This design was run with modified .lib files in place of the original ASAP7 PDK's. Gate delays, capacitances and power were changed (see the excerpt below), so these are not the results of the original ASAP7. The PDK's .lef, .gds and wire RC files are unchanged.

`config.mk`:
```
export PLATFORM = asap7
export DESIGN_NAME = prco_mem_ctrl
export DESIGN_NICKNAME = d
export VERILOG_FILES = /design/src/rtl/prco_mem_ctrl.sv
export SDC_FILE = /design/constraint.sdc
export NUM_CORES = 1
export LEC_CHECK = 0
export BUFFER_PORTS_ARGS = -buffer_cell BUFx2_ASAP7_75t_R
export CAP_MARGIN = 40
export CORE_MARGIN = 2
export CORE_UTILIZATION = 35
export CORNER = TC
export CTS_CLUSTER_DIAMETER = 30
export CTS_CLUSTER_SIZE = 10
export DETAILED_ROUTE_END_ITERATION = 6
export GPL_TIMING_DRIVEN = 0
export SLEW_MARGIN = 20
export SYNTH_ARGS = -nofsm -noshare
export SYNTH_HDL_FRONTEND = slang
export SYNTH_SLANG_ARGS = --single-unit
export TC_NLDM_LIB_FILES = /design/modified/asap7sc7p5t_AO_RVT_TT_nldm_211120.lib /design/modified/asap7sc7p5t_INVBUF_RVT_TT_nldm_220122.lib /design/modified/asap7sc7p5t_OA_RVT_TT_nldm_211120.lib /design/modified/asap7sc7p5t_SIMPLE_RVT_TT_nldm_211120.lib /design/modified/asap7sc7p5t_SEQ_RVT_TT_nldm_220123.lib
```
`constraint.sdc`:
```
# times in ps, capacitances in fF
create_clock -name i_clk -period 810 [get_ports i_clk]
set_input_delay 162 -clock i_clk [delete_from_list [all_inputs] [get_ports i_clk]]
set_output_delay 162 -clock i_clk [all_outputs]
set_load 0.5 [all_outputs]
```
`src/rtl/prco_mem_ctrl.sv`:
```
// prco_mem_ctrl
// Arbitrates one shared single-port memory between an instruction-fetch port
// and a load/store port. Each port holds one pending request. The data port
// has priority. Every access runs through a three-state FSM (IDLE/FETCH/DATA).
// An access that receives no completion strobe within P_TIMEOUT cycles is
// aborted. It then acks with zero data and pulses q_err.
//
// Ports
//   i_clk, i_reset              clock, synchronous active-high reset
//   i_if_req, i_if_addr         fetch request strobe + address
//   q_if_ack, q_if_instr        fetch done pulse + fetched word (held)
//   i_ls_req, i_ls_we,
//   i_ls_addr, i_ls_wdata       load/store request strobe + fields
//   q_ls_ack, q_ls_rdata        load/store done pulse + load data (held)
//   q_ce_fetch, q_ce_alu        one-cycle memory enables (fetch / data)
//   q_mem_we, q_mem_addr,
//   q_mem_dina                  memory write enable, address, write data
//   i_ce_dec, i_ce_reg          memory completion strobes (fetch / data)
//   i_mem_douta                 memory read data, valid with a strobe
//   q_busy                      FSM not in IDLE
//   q_err                       timeout pulse, coincident with the ack
module prco_mem_ctrl #(
    parameter int P_TIMEOUT = 15
) (
    input  logic        i_clk,
    input  logic        i_reset,
    input  logic        i_if_req,
    input  logic [15:0] i_if_addr,
    output logic        q_if_ack,
    output logic [15:0] q_if_instr,
    input  logic        i_ls_req,
    input  logic        i_ls_we,
    input  logic [15:0] i_ls_addr,
    input  logic [15:0] i_ls_wdata,
    output logic        q_ls_ack,
    output logic [15:0] q_ls_rdata,
    output logic        q_ce_fetch,
    output logic        q_ce_alu,
    output logic        q_mem_we,
    output logic [15:0] q_mem_addr,
    output logic [15:0] q_mem_dina,
    input  logic        i_ce_dec,
    input  logic        i_ce_reg,
    input  logic [15:0] i_mem_douta,
    output logic        q_busy,
    output logic        q_err
);

    localparam int CW = (P_TIMEOUT < 1) ? 1 : $clog2(P_TIMEOUT + 1);
    localparam logic [CW-1:0] TMO_LIMIT = CW'(P_TIMEOUT);
    localparam logic [CW-1:0] CNT_ONE   = CW'(1);

    typedef enum logic [1:0] {
        IDLE  = 2'd0,
        FETCH = 2'd1,
        DATA  = 2'd2
    } state_t;

    state_t          state_r;
    logic            f_pend_r;
    logic [15:0]     f_addr_r;
    logic            d_pend_r;
    logic            d_we_r;
    logic [15:0]     d_addr_r;
    logic [15:0]     d_wdata_r;
    logic [CW-1:0]   cnt_r;

    // A strobe is only captured when its port has no request outstanding.
    logic            f_take_s;
    logic            d_take_s;
    // In IDLE, a strobe arriving this cycle is issued at once. This is how
    // the ce reaches the memory one cycle after the request.
    logic            f_any_s;
    logic            d_any_s;
    logic [15:0]     f_addr_s;
    logic            d_we_s;
    logic [15:0]     d_addr_s;
    logic [15:0]     d_wdata_s;

    assign f_take_s  = i_if_req & ~f_pend_r;
    assign d_take_s  = i_ls_req & ~d_pend_r;
    assign f_any_s   = f_pend_r | i_if_req;
    assign d_any_s   = d_pend_r | i_ls_req;
    assign f_addr_s  = f_pend_r ? f_addr_r  : i_if_addr;
    assign d_we_s    = d_pend_r ? d_we_r    : i_ls_we;
    assign d_addr_s  = d_pend_r ? d_addr_r  : i_ls_addr;
    assign d_wdata_s = d_pend_r ? d_wdata_r : i_ls_wdata;

    // Request latching, arbitration FSM, timeout counter and all outputs.
    always_ff @(posedge i_clk) begin
        if (i_reset) begin
            state_r    <= IDLE;
            f_pend_r   <= 1'b0;
            f_addr_r   <= 16'h0000;
            d_pend_r   <= 1'b0;
            d_we_r     <= 1'b0;
            d_addr_r   <= 16'h0000;
            d_wdata_r  <= 16'h0000;
            cnt_r      <= {CW{1'b0}};
            q_if_ack   <= 1'b0;
            q_if_instr <= 16'h0000;
            q_ls_ack   <= 1'b0;
            q_ls_rdata <= 16'h0000;
            q_ce_fetch <= 1'b0;
            q_ce_alu   <= 1'b0;
            q_mem_we   <= 1'b0;
            q_mem_addr <= 16'h0000;
            q_mem_dina <= 16'h0000;
            q_busy     <= 1'b0;
            q_err      <= 1'b0;
        end else begin
            q_ce_fetch <= 1'b0;
            q_ce_alu   <= 1'b0;
            q_mem_we   <= 1'b0;
            q_if_ack   <= 1'b0;
            q_ls_ack   <= 1'b0;
            q_err      <= 1'b0;

            if (f_take_s) begin
                f_pend_r <= 1'b1;
                f_addr_r <= i_if_addr;
            end
            if (d_take_s) begin
                d_pend_r  <= 1'b1;
                d_we_r    <= i_ls_we;
                d_addr_r  <= i_ls_addr;
                d_wdata_r <= i_ls_wdata;
            end

            case (state_r)
                IDLE: begin
                    cnt_r <= {CW{1'b0}};
                    if (d_any_s) begin
                        q_ce_alu   <= 1'b1;
                        q_mem_we   <= d_we_s;
                        q_mem_addr <= d_addr_s;
                        q_mem_dina <= d_wdata_s;
                        q_busy     <= 1'b1;
                        state_r    <= DATA;
                    end else if (f_any_s) begin
                        q_ce_fetch <= 1'b1;
                        q_mem_addr <= f_addr_s;
                        q_busy     <= 1'b1;
                        state_r    <= FETCH;
                    end else begin
                        q_busy     <= 1'b0;
                        state_r    <= IDLE;
                    end
                end
                FETCH: begin
                    // A strobe in the limit cycle still completes normally.
                    if (i_ce_dec) begin
                        q_if_instr <= i_mem_douta;
                        q_if_ack   <= 1'b1;
                        f_pend_r   <= 1'b0;
                        q_busy     <= 1'b0;
                        state_r    <= IDLE;
                    end else if (cnt_r == TMO_LIMIT) begin
                        q_if_instr <= 16'h0000;
                        q_if_ack   <= 1'b1;
                        q_err      <= 1'b1;
                        f_pend_r   <= 1'b0;
                        q_busy     <= 1'b0;
                        state_r    <= IDLE;
                    end else begin
                        cnt_r      <= cnt_r + CNT_ONE;
                    end
                end
                DATA: begin
                    if (i_ce_reg) begin
                        if (!d_we_r) begin
                            q_ls_rdata <= i_mem_douta;
                        end
                        q_ls_ack   <= 1'b1;
                        d_pend_r   <= 1'b0;
                        q_busy     <= 1'b0;
                        state_r    <= IDLE;
                    end else if (cnt_r == TMO_LIMIT) begin
                        q_ls_rdata <= 16'h0000;
                        q_ls_ack   <= 1'b1;
                        q_err      <= 1'b1;
                        d_pend_r   <= 1'b0;
                        q_busy     <= 1'b0;
                        state_r    <= IDLE;
                    end else begin
                        cnt_r      <= cnt_r + CNT_ONE;
                    end
                end
                default: begin
                    q_busy  <= 1'b0;
                    state_r <= IDLE;
                end
            endcase
        end
    end

endmodule

```
`asap7_excerpts/config.mk`:
```
# Excerpt of asap7/config.mk
# The design's config.mk overrides what is set with ?=.
export DONT_USE_CELLS          = *x1p*_ASAP7* *xp*_ASAP7*
export DONT_USE_CELLS          += SDF* ICG*
export IO_PLACER_H             ?= M4
export IO_PLACER_V             ?= M5
export PLACE_DENSITY ?= 0.60
export MIN_ROUTING_LAYER       ?= M2
export MIN_CLK_ROUTING_LAYER   ?= M4
export MAX_ROUTING_LAYER       ?= M7
```
`asap7_excerpts/tech.lef`:
```
# Excerpt of asap7/lef/asap7_tech_1x_201209.lef
LAYER M2
  TYPE ROUTING ;
  DIRECTION HORIZONTAL ;
  WIDTH 0.018 ;
  PITCH 0.045 0.036 ;
END M2
LAYER M3
  TYPE ROUTING ;
  DIRECTION VERTICAL ;
  PITCH 0.036 ;
  WIDTH 0.018 ;
END M3
LAYER M4
  TYPE ROUTING ;
  DIRECTION HORIZONTAL ;
  PITCH 0.048 ;
  WIDTH 0.024 ;
END M4
LAYER M5
  TYPE ROUTING ;
  DIRECTION VERTICAL ;
  PITCH 0.048 ;
  WIDTH 0.024 ;
END M5
LAYER M6
  TYPE ROUTING ;
  DIRECTION HORIZONTAL ;
  PITCH 0.064 ;
  WIDTH 0.032 ;
END M6
LAYER M7
  TYPE ROUTING ;
  DIRECTION VERTICAL ;
  PITCH 0.064 ;
  WIDTH 0.032 ;
  TYPE ROUTING ;
  DIRECTION VERTICAL ;
END M7
# Excerpt of asap7/lef/asap7sc7p5t_28_R_1x_220121a.lef
SITE asap7sc7p5t
  CLASS CORE ;
  SIZE 0.054 BY 0.270 ;
END asap7sc7p5t
```
`asap7_excerpts/setRC.tcl`:
```
# Excerpt of asap7/setRC.tcl
# Resistance in kohm and capacitance in fF, per um of wire. Final timing uses extracted values instead.
set_layer_rc -layer M2 -resistance 4.62311E-02 -capacitance 1.84542E-01
set_layer_rc -layer M3 -resistance 3.63251E-02 -capacitance 1.53955E-01
set_layer_rc -layer M4 -resistance 2.03083E-02 -capacitance 1.89434E-01
set_layer_rc -layer M5 -resistance 1.93005E-02 -capacitance 1.71593E-01
set_layer_rc -layer M6 -resistance 1.18619E-02 -capacitance 1.76146E-01
set_layer_rc -layer M7 -resistance 1.25311E-02 -capacitance 1.47030E-01
set_wire_rc -signal -resistance 3.23151E-02 -capacitance 1.73323E-01
set_wire_rc -clock -resistance 5.13971E-02 -capacitance 1.44549E-01
```
`asap7_excerpts/modified/cells.lib`:
```
/* modified .lib: these are not the original PDK's values */
/* Excerpt of the modified library that the flow read. It holds, for a selection of cell families,
   the type with the most total area after synthesis (run 1). Some cells of the worst setup path
   after layout (run 1) are included. Delay tables are given for some arcs of that path, cut to the
   rows and columns near its slews and loads. Further tables are examples, with their first few
   index points only. Units and nominal conditions, the same in each file, are given once. Other
   cells, attributes and tables are omitted. */
/* /design/modified/asap7sc7p5t_AO_RVT_TT_nldm_211120.lib (modified) */
library (asap7sc7p5t_AO_RVT_TT_nldm_211120) {
  delay_model : table_lookup;
  capacitive_load_unit (1,ff);
  leakage_power_unit : "1pW";
  time_unit : "1ps";
  voltage_unit : "1V";
  nom_voltage : 0.7;
  lu_table_template (delay_template_7x7_x1) {
    variable_1 : input_net_transition;
    variable_2 : total_output_net_capacitance;
  }
  cell (AOI221x1_ASAP7_75t_R) {
    area : 0.20412;
    leakage_power () {
      value : 138.265;
    }
    pin (Y) {
      direction : output;
      function : "(!A1 * !B1 * !C) + (!A1 * !B2 * !C) + (!A2 * !B1 * !C) + (!A2 * !B2 * !C)";
      max_capacitance : 46.08;
      timing () {
        related_pin : "A1";
        timing_sense : negative_unate;
        timing_type : combinational;
        cell_rise (delay_template_7x7_x1) {
          index_1 ("5, 10, 20");
          index_2 ("0.72, 1.44, 2.88");
          values ( \
            "23.1976, 30.1547, 43.8985", \
            "25.3318, 32.3465, 46.1468", \
            "28.9422, 35.9934, 49.8754" \
          );
        }
      }
    }
    pin (A1) {
      direction : input;
      capacitance : 1.13814;
    }
    pin (A2) {
      direction : input;
      capacitance : 1.07775;
    }
    pin (B1) {
      direction : input;
      capacitance : 1.13773;
    }
    pin (B2) {
      direction : input;
      capacitance : 1.08503;
    }
    pin (C) {
      direction : input;
      capacitance : 1.12134;
    }
  }
}
/* /design/modified/asap7sc7p5t_INVBUF_RVT_TT_nldm_220122.lib (modified) */
library (asap7sc7p5t_INVBUF_RVT_TT_nldm_211120) {
  lu_table_template (delay_template_7x7_x1) {
    variable_1 : input_net_transition;
    variable_2 : total_output_net_capacitance;
  }
  cell (BUFx2_ASAP7_75t_R) {
    area : 0.0729;
    leakage_power () {
      value : 156.89;
    }
    pin (Y) {
      direction : output;
      function : "A";
      max_capacitance : 92.16;
      timing () {
        related_pin : "A";
        timing_sense : positive_unate;
        timing_type : combinational;
        cell_rise (delay_template_7x7_x1) {
          index_1 ("20, 40");
          index_2 ("1.44, 2.88, 5.76");
          values ( \
            "40.1959, 46.1822, 57.0785", \
            "50.0087, 56.1824, 67.1924" \
          );
        }
      }
    }
    pin (A) {
      direction : input;
      capacitance : 0.577021;
    }
  }
  cell (INVx1_ASAP7_75t_R) {
    area : 0.04374;
    leakage_power () {
      value : 77.2498;
    }
    pin (Y) {
      direction : output;
      function : "!A";
      max_capacitance : 46.08;
      timing () {
        related_pin : "A";
        timing_sense : negative_unate;
        timing_type : combinational;
        cell_rise (delay_template_7x7_x1) {
          index_1 ("40, 80");
          index_2 ("0.72, 1.44");
          values ( \
            "25.4176, 33.5317", \
            "34.1558, 45.5597" \
          );
        }
      }
    }
    pin (A) {
      direction : input;
      capacitance : 0.737714;
    }
  }
}
/* /design/modified/asap7sc7p5t_OA_RVT_TT_nldm_211120.lib (modified) */
library (asap7sc7p5t_OA_RVT_TT_nldm_211120) {
  lu_table_template (delay_template_7x7_x1) {
    variable_1 : input_net_transition;
    variable_2 : total_output_net_capacitance;
  }
  power_lut_template (power_template_7x7_x1) {
    variable_1 : input_transition_time;
    variable_2 : total_output_net_capacitance;
  }
  cell (OA211x2_ASAP7_75t_R) {
    area : 0.11664;
    leakage_power () {
      value : 209.149;
    }
    pin (Y) {
      direction : output;
      function : "(A1 * B * C) + (A2 * B * C)";
      max_capacitance : 92.16;
      timing () {
        related_pin : "A1";
        timing_sense : positive_unate;
        timing_type : combinational;
        cell_rise (delay_template_7x7_x1) {
          index_1 ("5, 10");
          index_2 ("1.44, 2.88");
          values ( \
            "34.3849, 39.8571", \
            "36.2266, 41.7057" \
          );
        }
      }
      internal_power () {
        related_pin : "C";
        when : "(!A1 * A2 * B)";
        rise_power (power_template_7x7_x1) {
          index_1 ("5, 10");
          index_2 ("1.44, 2.88, 5.76");
          values ( \
            "0.167855, 0.173368, 0.180413", \
            "0.166097, 0.171735, 0.179263" \
          );
        }
      }
    }
    pin (A1) {
      direction : input;
      capacitance : 0.536901;
    }
    pin (A2) {
      direction : input;
      capacitance : 0.568599;
    }
    pin (B) {
      direction : input;
      capacitance : 0.433193;
    }
    pin (C) {
      direction : input;
      capacitance : 0.444899;
    }
  }
}
/* /design/modified/asap7sc7p5t_SIMPLE_RVT_TT_nldm_211120.lib (modified) */
library (asap7sc7p5t_SIMPLE_RVT_TT_nldm_211120) {
  lu_table_template (delay_template_7x7_x1) {
    variable_1 : input_net_transition;
    variable_2 : total_output_net_capacitance;
  }
  power_lut_template (power_template_7x7_x1) {
    variable_1 : input_transition_time;
    variable_2 : total_output_net_capacitance;
  }
  cell (AND2x2_ASAP7_75t_R) {
    area : 0.08748;
    leakage_power () {
      value : 134.807;
    }
    pin (Y) {
      direction : output;
      function : "(A * B)";
      max_capacitance : 92.16;
      timing () {
        related_pin : "A";
        timing_sense : positive_unate;
        timing_type : combinational;
        cell_rise (delay_template_7x7_x1) {
          index_1 ("5, 10");
          index_2 ("1.44, 2.88");
          values ( \
            "20.9951, 24.8666", \
            "22.3038, 26.1636" \
          );
        }
      }
    }
    pin (A) {
      direction : input;
      capacitance : 0.589658;
    }
    pin (B) {
      direction : input;
      capacitance : 0.642113;
    }
  }
  cell (NAND2x1_ASAP7_75t_R) {
    area : 0.08748;
    leakage_power () {
      value : 93.9726;
    }
    pin (Y) {
      direction : output;
      function : "(!A) + (!B)";
      max_capacitance : 46.08;
      timing () {
        related_pin : "A";
        timing_sense : negative_unate;
        timing_type : combinational;
        cell_rise (delay_template_7x7_x1) {
          index_1 ("5, 10, 20");
          index_2 ("0.72, 1.44");
          values ( \
            "16.4996, 21.2127", \
            "19.2271, 24.0949", \
            "25.0436, 29.8197" \
          );
        }
      }
      internal_power () {
        related_pin : "B";
        rise_power (power_template_7x7_x1) {
          index_1 ("5, 10, 20");
          index_2 ("0.72, 1.44");
          values ( \
            "0.217162, 0.225801", \
            "0.208619, 0.215387", \
            "0.200168, 0.205317" \
          );
        }
      }
    }
    pin (A) {
      direction : input;
      capacitance : 1.0793;
    }
    pin (B) {
      direction : input;
      capacitance : 1.07946;
    }
  }
  cell (NOR2x1_ASAP7_75t_R) {
    area : 0.08748;
    leakage_power () {
      value : 80.4215;
    }
    pin (Y) {
      direction : output;
      function : "(!A * !B)";
      max_capacitance : 46.08;
      timing () {
        related_pin : "A";
        timing_sense : negative_unate;
        timing_type : combinational;
        cell_rise (delay_template_7x7_x1) {
          index_1 ("5, 10");
          index_2 ("0.72, 1.44, 2.88");
          values ( \
            "16.9979, 22.1364, 32.2592", \
            "19.7518, 24.9308, 35.1062" \
          );
        }
      }
    }
    pin (A) {
      direction : input;
      capacitance : 0.991346;
    }
    pin (B) {
      direction : input;
      capacitance : 1.00701;
    }
  }
  cell (OR2x2_ASAP7_75t_R) {
    area : 0.08748;
    leakage_power () {
      value : 177.219;
    }
    pin (Y) {
      direction : output;
      function : "(A) + (B)";
      max_capacitance : 92.16;
      timing () {
        related_pin : "A";
        timing_sense : positive_unate;
        timing_type : combinational;
        cell_rise (delay_template_7x7_x1) {
          index_1 ("5, 10, 20");
          index_2 ("1.44, 2.88, 5.76");
          values ( \
            "31.9601, 37.7878, 48.2128", \
            "35.0075, 40.8627, 51.2925", \
            "40.8242, 46.6038, 57.0294" \
          );
        }
      }
    }
    pin (A) {
      direction : input;
      capacitance : 0.557389;
    }
    pin (B) {
      direction : input;
      capacitance : 0.57284;
    }
  }
  cell (XNOR2x2_ASAP7_75t_R) {
    area : 0.16038;
    leakage_power () {
      value : 439.959;
    }
    pin (Y) {
      direction : output;
      function : "(A * B) + (!A * !B)";
      max_capacitance : 92.16;
      timing () {
        related_pin : "A";
        timing_sense : positive_unate;
        timing_type : combinational;
        when : "B";
        cell_rise (delay_template_7x7_x1) {
          index_1 ("5, 10, 20");
          index_2 ("1.44, 2.88, 5.76");
          values ( \
            "32.8458, 38.389, 47.9085", \
            "34.5776, 40.1201, 49.6415", \
            "37.9497, 43.4738, 52.9597" \
          );
        }
      }
    }
    pin (A) {
      direction : input;
      capacitance : 1.18664;
    }
    pin (B) {
      direction : input;
      capacitance : 1.14722;
    }
  }
}
/* /design/modified/asap7sc7p5t_SEQ_RVT_TT_nldm_220123.lib (modified) */
library (asap7sc7p5t_SEQ_RVT_TT_nldm_220123) {
  lu_table_template (delay_template_7x7) {
    variable_1 : input_net_transition;
    variable_2 : total_output_net_capacitance;
  }
  power_lut_template (passive_power_template_7x1) {
    variable_1 : input_transition_time;
  }
  cell (DFFHQNx1_ASAP7_75t_R) {
    area : 0.2916;
    leakage_power () {
      value : 264.198;
    }
    pin (QN) {
      direction : output;
      function : "IQN";
      max_capacitance : 46.08;
      timing () {
        related_pin : "CLK";
        timing_sense : non_unate;
        timing_type : rising_edge;
        cell_fall (delay_template_7x7) {
          index_1 ("10, 20, 40, 80");
          index_2 ("1.44, 2.88");
          values ( \
            "74.3604, 86.17", \
            "79.0079, 90.8151", \
            "87.0018, 98.8066", \
            "97.9877, 109.799" \
          );
        }
      }
    }
    pin (CLK) {
      direction : input;
      capacitance : 0.455747;
      internal_power () {
        when : "(!D * !QN)";
        fall_power (passive_power_template_7x1) {
          index_1 ("5, 10, 20");
          values ( \
            "0.407424, 0.404988, 0.400799" \
          );
        }
      }
    }
    pin (D) {
      direction : input;
      capacitance : 0.536469;
    }
    ff (IQN,IQNN) {
      clocked_on : "CLK";
      next_state : "!D";
    }
  }
}
```
(results with the modified .lib)
# Word level (Yosys, flattened, before mapping)

Cells that the tools add are included.

Register bits after elaboration: 128
Input bits: 71
Logic and storage cells: 92

Add/sub/neg operators: 1
Equality and inequality tests: 6
Multiplexer cells: 41
Bitwise gates (word level): 10
Reduce and logical (&&, ||, !) cells: 15

Operator list:

| cell                                                            | number |
|---|---|
| 16-bit 2-to-1 mux                                               | 9 |
| 1-bit 2-to-1 mux                                                | 21 |
| 4-bit 2-to-1 mux                                                | 3 |
| 4-bit case mux with 3 select lines                              | 1 |
| 2-bit 2-to-1 mux                                                | 4 |
| 2-bit != test, second input constant                            | 3 |
| 1-bit inverter                                                  | 6 |
| 2-bit case mux with 3 select lines                              | 1 |
| 2-bit AND reduction                                             | 3 |
| 3-bit AND reduction                                             | 2 |
| 2-bit nonzero test                                              | 3 |
| 2-bit OR reduction                                              | 3 |
| 3-bit OR reduction                                              | 2 |
| 4-bit by 1-bit adder with 4-bit output, second input constant   | 1 |
| 4-bit == test, second input constant                            | 1 |
| 1-bit case mux with 3 select lines                              | 1 |
| 3-bit nonzero test                                              | 1 |
| 1-bit AND                                                       | 2 |
| 2-bit by 1-bit == test with 1-bit output, second input constant | 1 |
| 2-bit == test, second input constant                            | 1 |
| 2-bit logical NOT                                               | 1 |
| 1-bit OR                                                        | 2 |
| 1-bit case mux with 2 select lines                              | 1 |

# Depth between registers and ports, before layout

Gate-level depths: netlist (run 1).

Depth in word-level cells: 6
Gate-level depth with buffers: 7

# Worst setup path before layout (run 1)

OpenSTA, ideal clock, no wires.

Path kind: in2reg
From: input i_if_req
To: register q_mem_addr[14]
Setup time: 16.8 ps
Arrival time: 419.9 ps
Data required time: 793.2 ps
Setup slack: 373.4 ps
Cell stages on the path: 4
Buffers on the path: 1
Path through: OR4x2 > NAND2x2 > BUFx12f > AOI221x1

Cells in the longest elaborated chain, start to end: 3

Ends and longest elaborated chain:

| what                          | line | text |
|---|---|---|
| start, declared               | 27   | `input logic i_if_req,` |
| 1-bit OR                      | 82   | `assign f_any_s = f_pend_r \| i_if_req;` |
| 2-bit nonzero test (no line)  | --   |  |
| 2-bit AND reduction (no line) | --   |  |
| end signal, assigned          | 136  | `q_mem_addr <= d_addr_s;` |
| end signal, assigned          | 142  | `q_mem_addr <= f_addr_s;` |
| end, declared                 | 40   | `output logic [15:0] q_mem_addr,` |

Every way passes these cells.
A chain may end at the register's enable or synchronous reset.

# Worst setup path in the final report (run 1)

From: register q_mem_addr[14]
To: output q_mem_addr[14]

No word-level cell between the ends.

# Cells and area after synthesis (run 1), for the excerpt's cell types

Cells by type:

| cell type                     | number | area (um2) |
|---|---|---|
| DFFHQNx1                      | 128    | 37.325 |
| OA211x2                       | 86     | 10.031 |
| NAND2x1                       | 104    | 9.098 |
| INVx1                         | 97     | 4.243 |
| AOI221x1                      | 16     | 3.266 |
| BUFx2                         | 43     | 3.135 |
| AND2x2                        | 22     | 1.925 |
| NOR2x1                        | 20     | 1.750 |
| OR2x2                         | 2      | 0.175 |
| XNOR2x2                       | 1      | 0.160 |
| types not in the excerpt (23) | 138    | 15.149 |
| all cells                     | 657    | 86.255 |

# Slew, load and delay along the final worst setup path (run 1)

Loads are pin plus wire capacitance. Wire resistance can move a delay away from a plain table lookup.

Path kind: reg2out
Launch clock arrival: 171.3 ps

Arc by arc:

| cell type | timing arc | transitions | wire delay to the input (ps) | slew at the input (ps) | fanout | load (fF) | arc delay (ps) |
|---|---|---|---|---|---|---|---|
| DFFHQNx1  | CLK->QN    | rise->fall  | 0.0                          | 29.7                   | 2      | 2.33      | 90.1 |
| INVx1     | A->Y       | fall->rise  | 0.1                          | 45.0                   | 1      | 1.43      | 34.9 |
| BUFx2     | A->Y       | rise->rise  | 0.2                          | 39.5                   | 1      | 0.81      | 47.1 |

Arrival time: 343.7 ps
Data required time: 648.0 ps
Setup slack: 304.3 ps

(results with the modified .lib)
==> run summary, run 1 <==
The run finished with clean final reports. The number of warnings printed during yosys synthesis came out at 1. The layout cell share with drive strength beyond 1 came out at 0.461. The remaining routing DRC violations is 0. The slew at the pin closest to its max-slew limit is 146 ps.

The number of hold violations in the final report is 0. The startpoint class of the critical path is a register. The area added between synthesis and finish is 21.1%. The worst-case clock buffer depth came out at 2. 0 antenna diodes ended up in the layout. The number of placement rows came out at 57. The critical path data required time came out at 648 ps. The clock buffer count from CTS is 17. Entering global routing, the biggest net connects 17 pins. STA classifies the critical path endpoint as an output port. The sequential element share of the synthesized area came out at 0.433.

TritonCTS built the clock tree. The violation count after the first detailed-route iteration came out at 166. The remaining number of nets flagged by the antenna check after routing is 0. The tree is rooted in a BUFx4. The iteration count of the initial detailed-routing pass is 4.

Headroom to the max-slew limit came out at 0.543. The number of nets in the synthesized netlist is 728. Synthesis produced 657 cells. Summing every instance area after synthesis gives 86.3 um2. The floorplan step set the die width to 19.7 um. The max-capacitance violation count came out at 0. The congestion estimate from routability-driven global placement came to 0.536. For this run, the total global-route usage over all layers was measured as 0.0662. Clock latency on the worst-skew pair, taken at its later pin, is 171 ps. The fraction of the cycle the final worst path needs came out at 0.624.

The total I/O pin count is 142. Setup repair after global routing left no endpoint under its margin. The total congestion overflow after global routing is 0. For the final database, setup skew stands at 10.7 ps. The number of hold buffers added after CTS was 0.

The total wirelength of the detailed-routed design is 2140 um. The fraction of registers with async set/reset is 0. The count of input and output buffers came out at 141. The highest clock rate came out at 1.98 GHz. The flop and latch count out of synthesis is 128.

The count of pins over their slew limit came out at 0. The stage delay of the slowest cell on the critical path came out at 90 ps. The synthesized netlist contains 33 unique library cells. The final-report setup violation count came out at 0. The estimated wirelength of the detail-placed design came out at 1640 um. The number of buffers and inverters on the critical path is 2. The first-pass GRT wire length is 3220 um. The peak ir drop on the vdd network is 1.28 mV.

The critical path is of the register to output port type. The clock transition at the register clock pins on the worst setup and hold paths after CTS is 31 ps. A synthesized cell averages 0.131 um2. The number of setup buffers added after CTS is 0. The die area is 388 um2. The post-detailed-route via-to-cell ratio came out at 6.73.

The H-tree was split into 4 levels. The path class of the lowest-slack min-delay path is primary input to register. The number of global-route vias before repair is 5919. The largest delay contributor family on the critical path is flip-flops. The y dimension of the die is 19.7 um. The leakage component of the power is 0.105 uW. Walking the worst path, the cells encountered are INVx1 > BUFx2.

The worst setup slack for register-to-register paths is 344 ps. The most common flop cell mapped by yosys is DFFHQNx1. The worst hold slack is 37.3 ps. The number of sinks driven by the clock tree came out at 128. The data arrival time of the critical path is 344 ps. After detailed routing, the average wire length per cell comes to 2.27 um. The area of the placeable core is 240 um2. Power spread over the standard cell area amounts to 4310 nW/um2. The slowest cell on the critical path is DFFHQNx1.

The final total negative setup slack is 0 ps. The net count of the finished layout is 888. After layout, the minimum clock period comes to 506 ps. The overall via count from detail_route is 6348.

The post-cts repair resize count came out at 0. Of all nets on the critical path, the largest fanout is 2. The starting utilization of the core area came out at 0.359.
## through the flow
step | cells | util | worst slack, ps | total power, uW | instance area (um2)
after floorplan | 657 | - | 373 | 243 | 86.3
after global placement | 912 | 0.416 | 298 | 273 | 99.9
after detailed placement | 912 | 0.416 | 296 | 273 | 99.9
after CTS | 943 | 0.435 | 305 | 454 | 104
after global routing | 943 | 0.435 | 288 | 467 | 104
final | 943 | 0.435 | 304 | 451 | 104
## state kept, by name, summed over array words and instances, names as in the netlist, 2 cells and up
register	count
state_r	2
cnt_r	4
d_addr_r	16
d_wdata_r	16
q_if_instr	16
q_mem_addr	16
q_ls_rdata	16
q_mem_dina	16
f_addr_r	16
## cell usage after synthesis (2+ instances only)
cell type / instances / area, um2
BUFx3: 8 / 0.700
AND4x1: 4 / 0.408
OR2x2: 2 / 0.175
AOI221x1: 16 / 3.27
DFFHQNx1: 128 / 37.3
AOI21x1: 17 / 1.98
INVx1: 97 / 4.24
AND2x2: 22 / 1.92
OAI21x1: 2 / 0.233
AND3x1: 5 / 0.437
AO21x1: 34 / 2.97
OA22x2: 16 / 2.33
NOR2x1: 20 / 1.75
BUFx6f: 2 / 0.292
NAND2x1: 104 / 9.10
OA21x2: 20 / 2.04
AO32x1: 16 / 1.87
OA211x2: 86 / 10.0
NAND2x2: 2 / 0.292
BUFx2: 43 / 3.13
## routing by layer
metal / vias to the layer above / wire [um] / track usage
M1: 2548 / - / -
M2: 3363 / 903 / 0.151
M3: 340 / 908 / 0.117
M4: 97 / 203 / 0.0318
M5: 0 / 127 / 0.0272
M6: 0 / 0 / 0
M7: - / 0 / 0
## cells in the final DEF, fill, tap and decap left out, types with 3 or more instances in the layout
master    synthesis  layout
NAND2x1         104     104
BUFx2            43     185
AO32x1           16      16
INVx3             1       7
AND4x1            4       4
AND3x1            5       5
INVx1            97      97
AO21x1           34      34
OA211x2          86      86
DFFHQNx1        128     128
INVx4             0       3
AOI221x1         16      16
AND2x2           22      22
BUFx3             8       8
OA22x2           16      16
AOI21x1          17      17
NOR2x1           20      20
BUFx10            0      16
OA21x2           20      20
## worst register-to-register path, delay by kind of cell (launching register included)
family / cells / stage delay [ps]
buf+inv: 4 / 217
compound gates: 3 / 143
flops: 1 / 77
## power by group
part	total (uW)	switching, uW	internal (uW)
Combinational	106	54.7	51.6
Clock	184	83.4	101
Sequential	160	11.9	148
## final timing paths
check,start,endpoint,cells after the start
setup reg to reg,state_r[1],q_ls_rdata[12],7
hold / removal,i_ls_wdata[8],d_wdata_r[8],2
hold reg to reg,q_mem_addr[11],q_mem_addr[11],1
setup / recovery,q_mem_addr[14],q_mem_addr[14],2
## area by class of cell
type	instances	area, um2
inverter	99	4.37
buffer	55	4.51
tap	114	3.32
clock inverter	12	0.962
timing repair buffer	141	10.3
multi-input combinational	375	40.1
clock buffer	19	3.62
sequential	128	37.3
fill	1301	136
## kinds of logic (layout without fill, tap and decap cells)
family          Yosys count  in the layout  synth area share
compound gates          210            210             0.292
simple gates            163            163             0.169
buf+inv                 154            326             0.103
flops                   128            128             0.433
xor+xnor                  2              2           0.00372
Note: power is estimated with default switching activity, not from simulation.
==> inputs of run 2 (changes only) <==
Clock period 810 ps to 520 ps, I/O delays scaled along.
(results with the modified .lib)
==> run 2 against run 1 <==
Sequential cell count stayed put. Sequential power is 56% higher. Clock power is 56% higher. Critical path depth is 5 higher. Power is 58% higher. Combinational power is 64% higher. Cell count is 7.0% higher. Critical endpoint is now q_ls_rdata[14].
==> run summary, run 2 (synthesis gave the netlist of run 1 again) <==
The leakage component of the power came out at 0.110 uW (was 0.105 uW). The routed wirelength normalized by instance count came to 2.16 um (was 2.27 um). The switching part of the total power is 0.333 (about the same).

The first-pass GRT wire length was 3320 um (was 3220 um). The max-capacitance violation count is 0 (unchanged). The count of nets after finishing is 954 (was 888). The final total negative setup slack came to 0 ps (unchanged). The fraction of power consumed by the clock network is 0.404 (was 0.409).

The remaining number of nets flagged by the antenna check after routing was 0 (unchanged). The final-report setup violation count came to 0 (unchanged). The clock buffer count from CTS is 17 (unchanged). The placed standard-cell area is 99.9 um2 (unchanged). The area added between synthesis and finish came out at 26.7% (was 21.1%).

The share of total power in sequential cells is 0.350 (was 0.355). The pin count of the biggest net entering global routing is 17 (unchanged). The largest fanout on the critical path was 10 (was 2). The count of pins over their slew limit is 0 (unchanged).

The kind of end point of the critical path is a register (was output port). The stage delay of the slowest cell on the critical path came out at 77 ps (was 90 ps). The type of the worst setup path is register to register (was register to output port). The CTS tree is built (unchanged). Run status: completed (unchanged). Cell-by-cell listing of the critical path: BUFx3 > INVx1 > OA211x2 > BUFx3 > BUFx6f > AO21x1 > AOI21x1 (was INVx1 > BUFx2). The cell at the root of the clock tree was BUFx4 (unchanged). The slew at the pin closest to its max-slew limit was 146 ps (about the same). The fraction of the cycle the final worst path needs came out at 0.894. The core utilization of the finished layout came out at 0.455 (was 0.435). The critical path data required time came out at 661 ps (was 648 ps). The library cell appearing most often on the critical path is BUFx3. The number of antenna repair diodes came out at 0 (unchanged). The CTS H-tree depth is 4 (unchanged). The iteration count of the initial detailed-routing pass is 4 (unchanged). The slowest cell on the critical path is DFFHQNx1 (unchanged). The post-placement setup slack is 64.3 ps (was 296 ps). The total routing usage reported by global routing came out at 0.0672 (was 0.0662).

The count of input and output buffers came out at 141 (unchanged). The total I/O pin count is 142 (unchanged). The violation count after the first detailed-route iteration came out at 163 (was 166). The worst slew margin relative to its limit is 0.544 (was 0.543). The layout cell share with drive strength beyond 1 was 0.501 (was 0.461). The post-detailed-route via-to-cell ratio is 6.55 (was 6.73). The number of buffers and inverters on the critical path is 4 (was 2). The total congestion overflow after global routing came to 0 (unchanged). The proportion of power drawn by combinational gates came out at 0.245 (was 0.236). The startpoint class of the critical path is a register (unchanged). The clock transition at the register clock pins on the worst setup and hold paths after CTS is 30 ps (was 31 ps). The area of all placed cells without fillers came out at 109 um2 (was 104 um2). RSZ-0062 raised after global routing: false (unchanged).

The area of all sequential standard cells came to 37.3 um2 (unchanged). The highest clock rate is 2.15 GHz. The total wirelength of the detailed-routed design is 2180 um (was 2140 um). The number of global-route vias before repair is 6241 (was 5919). The starting utilization of the core area was 0.359 (unchanged). The estimated wirelength of the detail-placed design is 1640 um (unchanged).

The data arrival time of the critical path came to 605 ps (was 344 ps). The path class of the lowest-slack min-delay path is primary input to register (unchanged). The final critical-path required period is 465 ps. The number of sinks driven by the clock tree is 128 (unchanged).

The width of the chip is 19.7 um (unchanged). The y dimension of the die is 19.7 um (unchanged). The number of placement rows is 57 (unchanged). Most used cells in the layout excluding fill and tap cells: BUFx2, DFFHQNx1, NAND2x1 (unchanged). The largest delay contributor family on the critical path was buffers and inverters (was flip-flops). The internal portion of total power is 474 uW (was 300 uW). The count of filler cells inserted in the layout came out at 1272 (was 1301). The number of hold violations in the final report is 0 (unchanged). The die area came to 388 um2 (unchanged).

The power per unit of standard cell area is 6510 nW/um2 (was 4310 nW/um2). The post-route worst setup slack is 55.3 ps (was 304 ps). The overall via count from detail_route is 6611 (was 6348). The maximum clock skew at final layout is 13.2 ps (was 10.7 ps). The clock latency on the worst-skew pair came to 173 ps (was 171 ps).

The footprint of the multi-input gates is 40.1 um2 (unchanged). The most common cell after layout, fill and taps aside is BUFx2 (unchanged). The post-CTS repair timing setup buffer count is 0 (unchanged).

The worst setup slack for register-to-register paths came out at 55 ps (was 344 ps). The remaining routing DRC violations was 0 (unchanged). The peak ir drop on the vdd network is 2.00 mV (was 1.28 mV). The worst-case clock buffer depth came out at 2 (unchanged). The area of the placeable core came out at 240 um2 (unchanged). The placer congestion estimate came out at 0.536 (unchanged).

The switching power is 237 uW (was 150 uW).
-- run 2: changes by cell type in the layout (fill, tap and decap cells not counted), sizes merged --
cell	before	now
BUF	215	281
-- run 2: final cells by class --
cell class,count,share of cell area
buffer,55,0.0412
sequential,128,0.342
timing repair buffer,207,0.138
tap,114,0.0304
multi-input combinational,375,0.367
clock inverter,12,0.00881
clock buffer,19,0.0331
inverter,99,0.0400
-- run 2: worst paths after layout --
path	cells after the start	start	to
worst max-delay path	7	state_r[1]	q_ls_rdata[14]
worst min-delay path	3	i_if_req	f_pend_r
worst max register to register	7	state_r[1]	q_ls_rdata[14]
worst min register to register	1	q_mem_addr[11]	q_mem_addr[11]
-- run 2: worst reg2reg max path: stages, from the launching register on --
cell and delay, ps:
DFFHQNx1 77, BUFx3 60, INVx1 49, OA211x2 69, BUFx3 51, BUFx6f 57, AO21x1 50, AOI21x1 24
-- run 2: timing repair --
action / 4_1_cts / 5_1_grt
resized for setup: 0 / 0
endpoints found under the hold margin: 82 / 1
hold buffers: 65 / 1
setup endpoints to repair: 0 / 0
-- run 2: power by group through the flow --
stage / logic (uW) / registers [uW] / clock network (uW)
2_1_floorplan: 122 / 256 / 0
3_3_place_gp: 167 / 258 / 0
3_5_place_dp: 167 / 258 / 0
4_1_cts: 176 / 249 / 289
5_1_grt: 185 / 251 / 300
6_report: 174 / 249 / 287
-- run 2: through the flow --
stage          instances  total power, uW  hold slack, ps
4_1_cts             1008              715            1.29
5_1_grt             1009              736            2.27
3_5_place_dp         912              425             102
3_3_place_gp         912              425             103
6_report            1009              711            10.5
2_1_floorplan        657              378            99.3
-- run 2: routing by layer --
metal	wire (um)	vias to the layer above	track usage
M7	0	-	0
M4	185	93	0.0280
M6	0	0	0
M3	951	339	0.123
M5	108	0	0.0241
M2	930	3499	0.155
M1	-	2680	-
==> inputs of run 3 (changes only) <==
Settings changed: CORE_UTILIZATION 35 to 40.
(results with the modified .lib)
==> run 3 against run 2 <==
Non-clock buffer count shrank 1. Clock power grew 2%. Power grew 0.90%. Critical path type unchanged. Critical endpoint is now q_if_instr[6]. Largest power group unchanged.
==> run summary, run 3 (synthesis gave the netlist of run 1 again) <==
The slowest cell on the critical path is DFFHQNx1 (unchanged). The pin count of the biggest net entering global routing came out at 17 (unchanged). The remaining routing DRC violations is 0 (unchanged). The count of nets after finishing is 953 (was 954).

The critical path data required time came out at 681 ps (was 661 ps). The highest clock rate is 2.15 GHz (about the same). The total I/O pin count came out at 142 (unchanged).

The maximum clock skew at final layout came to 12.7 ps (was 13.2 ps). The cell at the root of the clock tree is BUFx4 (unchanged). The largest fanout on the critical path is 10 (unchanged). The M3 wire length came to 1000 um (was 951 um).

The CTS H-tree depth is 4 (unchanged). The first-pass GRT wire length was 3310 um (was 3320 um). The kind of end point of the critical path is a register (unchanged).

The y dimension of the die came to 18.7 um (was 19.7 um). The layout cell share with drive strength beyond 1 is 0.501 (unchanged). The post-CTS repair timing setup buffer count came to 0 (unchanged). The slew at the pin closest to its max-slew limit came out at 144 ps (was 146 ps). The fraction of the cycle the final worst path needs was 0.893 (was 0.894). The number of placement rows came out at 53 (was 57). The starting utilization of the core area was 0.413 (was 0.359). The post-cts repair resize count came out at 0 (unchanged).

The clock buffer count from CTS is 17 (unchanged). The routed length on M2 was 865 um (was 930 um). The iteration count of the initial detailed-routing pass is 4 (unchanged). The die area is 349 um2 (was 388 um2). The number of global-route vias before repair is 6451 (was 6241). The max-capacitance violation count is 0 (unchanged). The startpoint class of the critical path is a register (unchanged). The count of input and output buffers came to 141 (unchanged). The number of hold violations in the final report is 0 (unchanged). The final critical-path required period is 464 ps (was 465 ps). The routed wirelength normalized by instance count is 2.15 um (was 2.16 um).

Run status: completed (unchanged). The placer congestion estimate was 0.570 (was 0.536). RSZ-0062 raised after global routing: false (unchanged). The number of hold-repair buffers added at the cts stage is 65 (unchanged). Most used cells in the layout excluding fill and tap cells: BUFx2, DFFHQNx1, NAND2x1 (unchanged). The clock transition at the register clock pins on the worst setup and hold paths after CTS came out at 30 ps (about the same). The estimated wirelength of the detail-placed design came out at 1660 um (was 1640 um). The path class of the lowest-slack min-delay path was primary input to register (unchanged). The total routing usage reported by global routing came to 0.0740 (was 0.0672).

The width of the chip is 18.7 um (was 19.7 um). The most common cell after layout, fill and taps aside is BUFx2 (unchanged). The worst-case clock buffer depth came out at 2 (unchanged). The power per unit of standard cell area is 6570 nW/um2 (was 6510 nW/um2).

The stage delay of the slowest cell on the critical path is 96 ps (was 77 ps). The total wirelength of the detailed-routed design came out at 2150 um (was 2180 um). The count of filler cells inserted in the layout is 1124 (was 1272). The library cell appearing most often on the critical path is BUFx3 (unchanged). The violation count after the first detailed-route iteration came out at 158 (was 163). The total congestion overflow after global routing came out at 0 (unchanged).

The peak ir drop on the vdd network came out at 2.05 mV (was 2.00 mV). The post-detailed-route via-to-cell ratio was 6.60 (was 6.55). Cell-by-cell listing of the critical path: OR4x1 > BUFx3 > AO21x2 > BUFx3 > AO32x1 (was BUFx3 > INVx1 > OA211x2 > BUFx3 > BUFx6f > AO21x1 > AOI21x1). The final-report setup violation count came out at 0 (unchanged). The overall via count from detail_route came out at 6603 (was 6611).

The wire length on M4 was 166 um (was 185 um). The number of sinks driven by the clock tree is 128 (unchanged). The worst slew margin relative to its limit is 0.550 (was 0.544). The final total power came out at 717 uW (was 711 uW). The leakage component of the power came out at 0.110 uW (about the same). The clock latency on the worst-skew pair is 173 ps (about the same). The area of the placeable core came out at 209 um2 (was 240 um2). The area added between synthesis and finish is 26.6% (was 26.7%). The number of antenna repair diodes was 0 (unchanged). The count of pins over their slew limit came out at 0 (unchanged). The final total negative setup slack came out at 0 ps (unchanged).

The remaining number of nets flagged by the antenna check after routing came out at 0 (unchanged). The CTS tree was built (unchanged). The type of the worst setup path is register to register (unchanged).

The data arrival time of the critical path came out at 625 ps (was 605 ps).
## run 3: cell type report
cell class	count	area [um2]	area share
flip-flops and latches	128	37.3	0.342
plain buffers	55	4.51	0.0413
multi-input cells	375	40.1	0.367
inverters	99	4.37	0.0401
clock inverters	12	0.933	0.00855
clock buffers	20	3.89	0.0357
well taps	106	3.09	0.0283
repair buffers	206	15.0	0.138
## run 3: where the power goes
part	leakage [uW]	internal (uW)	switching, uW
sequential	0.0330	231	18.8
combinational	0.0693	86.4	87.6
clock	0.00815	167	127
total	0.110	484	233
## run 3: metal layers
metal,up-vias,global-route usage,part of all wire
M6,0,0,0
M7,-,0,0
M1,2679,-,-
M3,328,0.147,0.47
M4,94,0.0265,0.077
M2,3502,0.159,0.40
M5,0,0.0283,0.054
## run 3: worst max-delay path, delay by kind of cell (launching register included)
kind | cells | cell delay [ps]
and+or+nand+nor | 1 | 76
DFF | 1 | 96
buffers and inverters | 2 | 134
AOI/OAI and AO/OA | 2 | 146
## run 3: worst paths after layout
path	cells past startpoint	slack, ps	start	end
max reg2reg	5	56	cnt_r[0]	q_if_instr[6]
max	5	56	cnt_r[0]	q_if_instr[6]
min reg2reg	1	101	q_mem_addr[12]	q_mem_addr[12]
min	3	10	i_ce_reg	q_err
## run 3: metrics by stage
stage | instance area [um2] | instances | util | worst slack [ps] | hold WS, ps
2_1_floorplan | 86.3 | 657 | - | 99.4 | 99.3
3_3_place_gp | 99.6 | 904 | 0.477 | 68.4 | 103
3_5_place_dp | 99.6 | 904 | 0.477 | 67.8 | 102
4_1_cts | 109 | 1001 | 0.523 | 58.8 | 4.85
5_1_grt | 109 | 1001 | 0.523 | 40.8 | 1.52
6_report | 109 | 1001 | 0.523 | 55.9 | 9.69
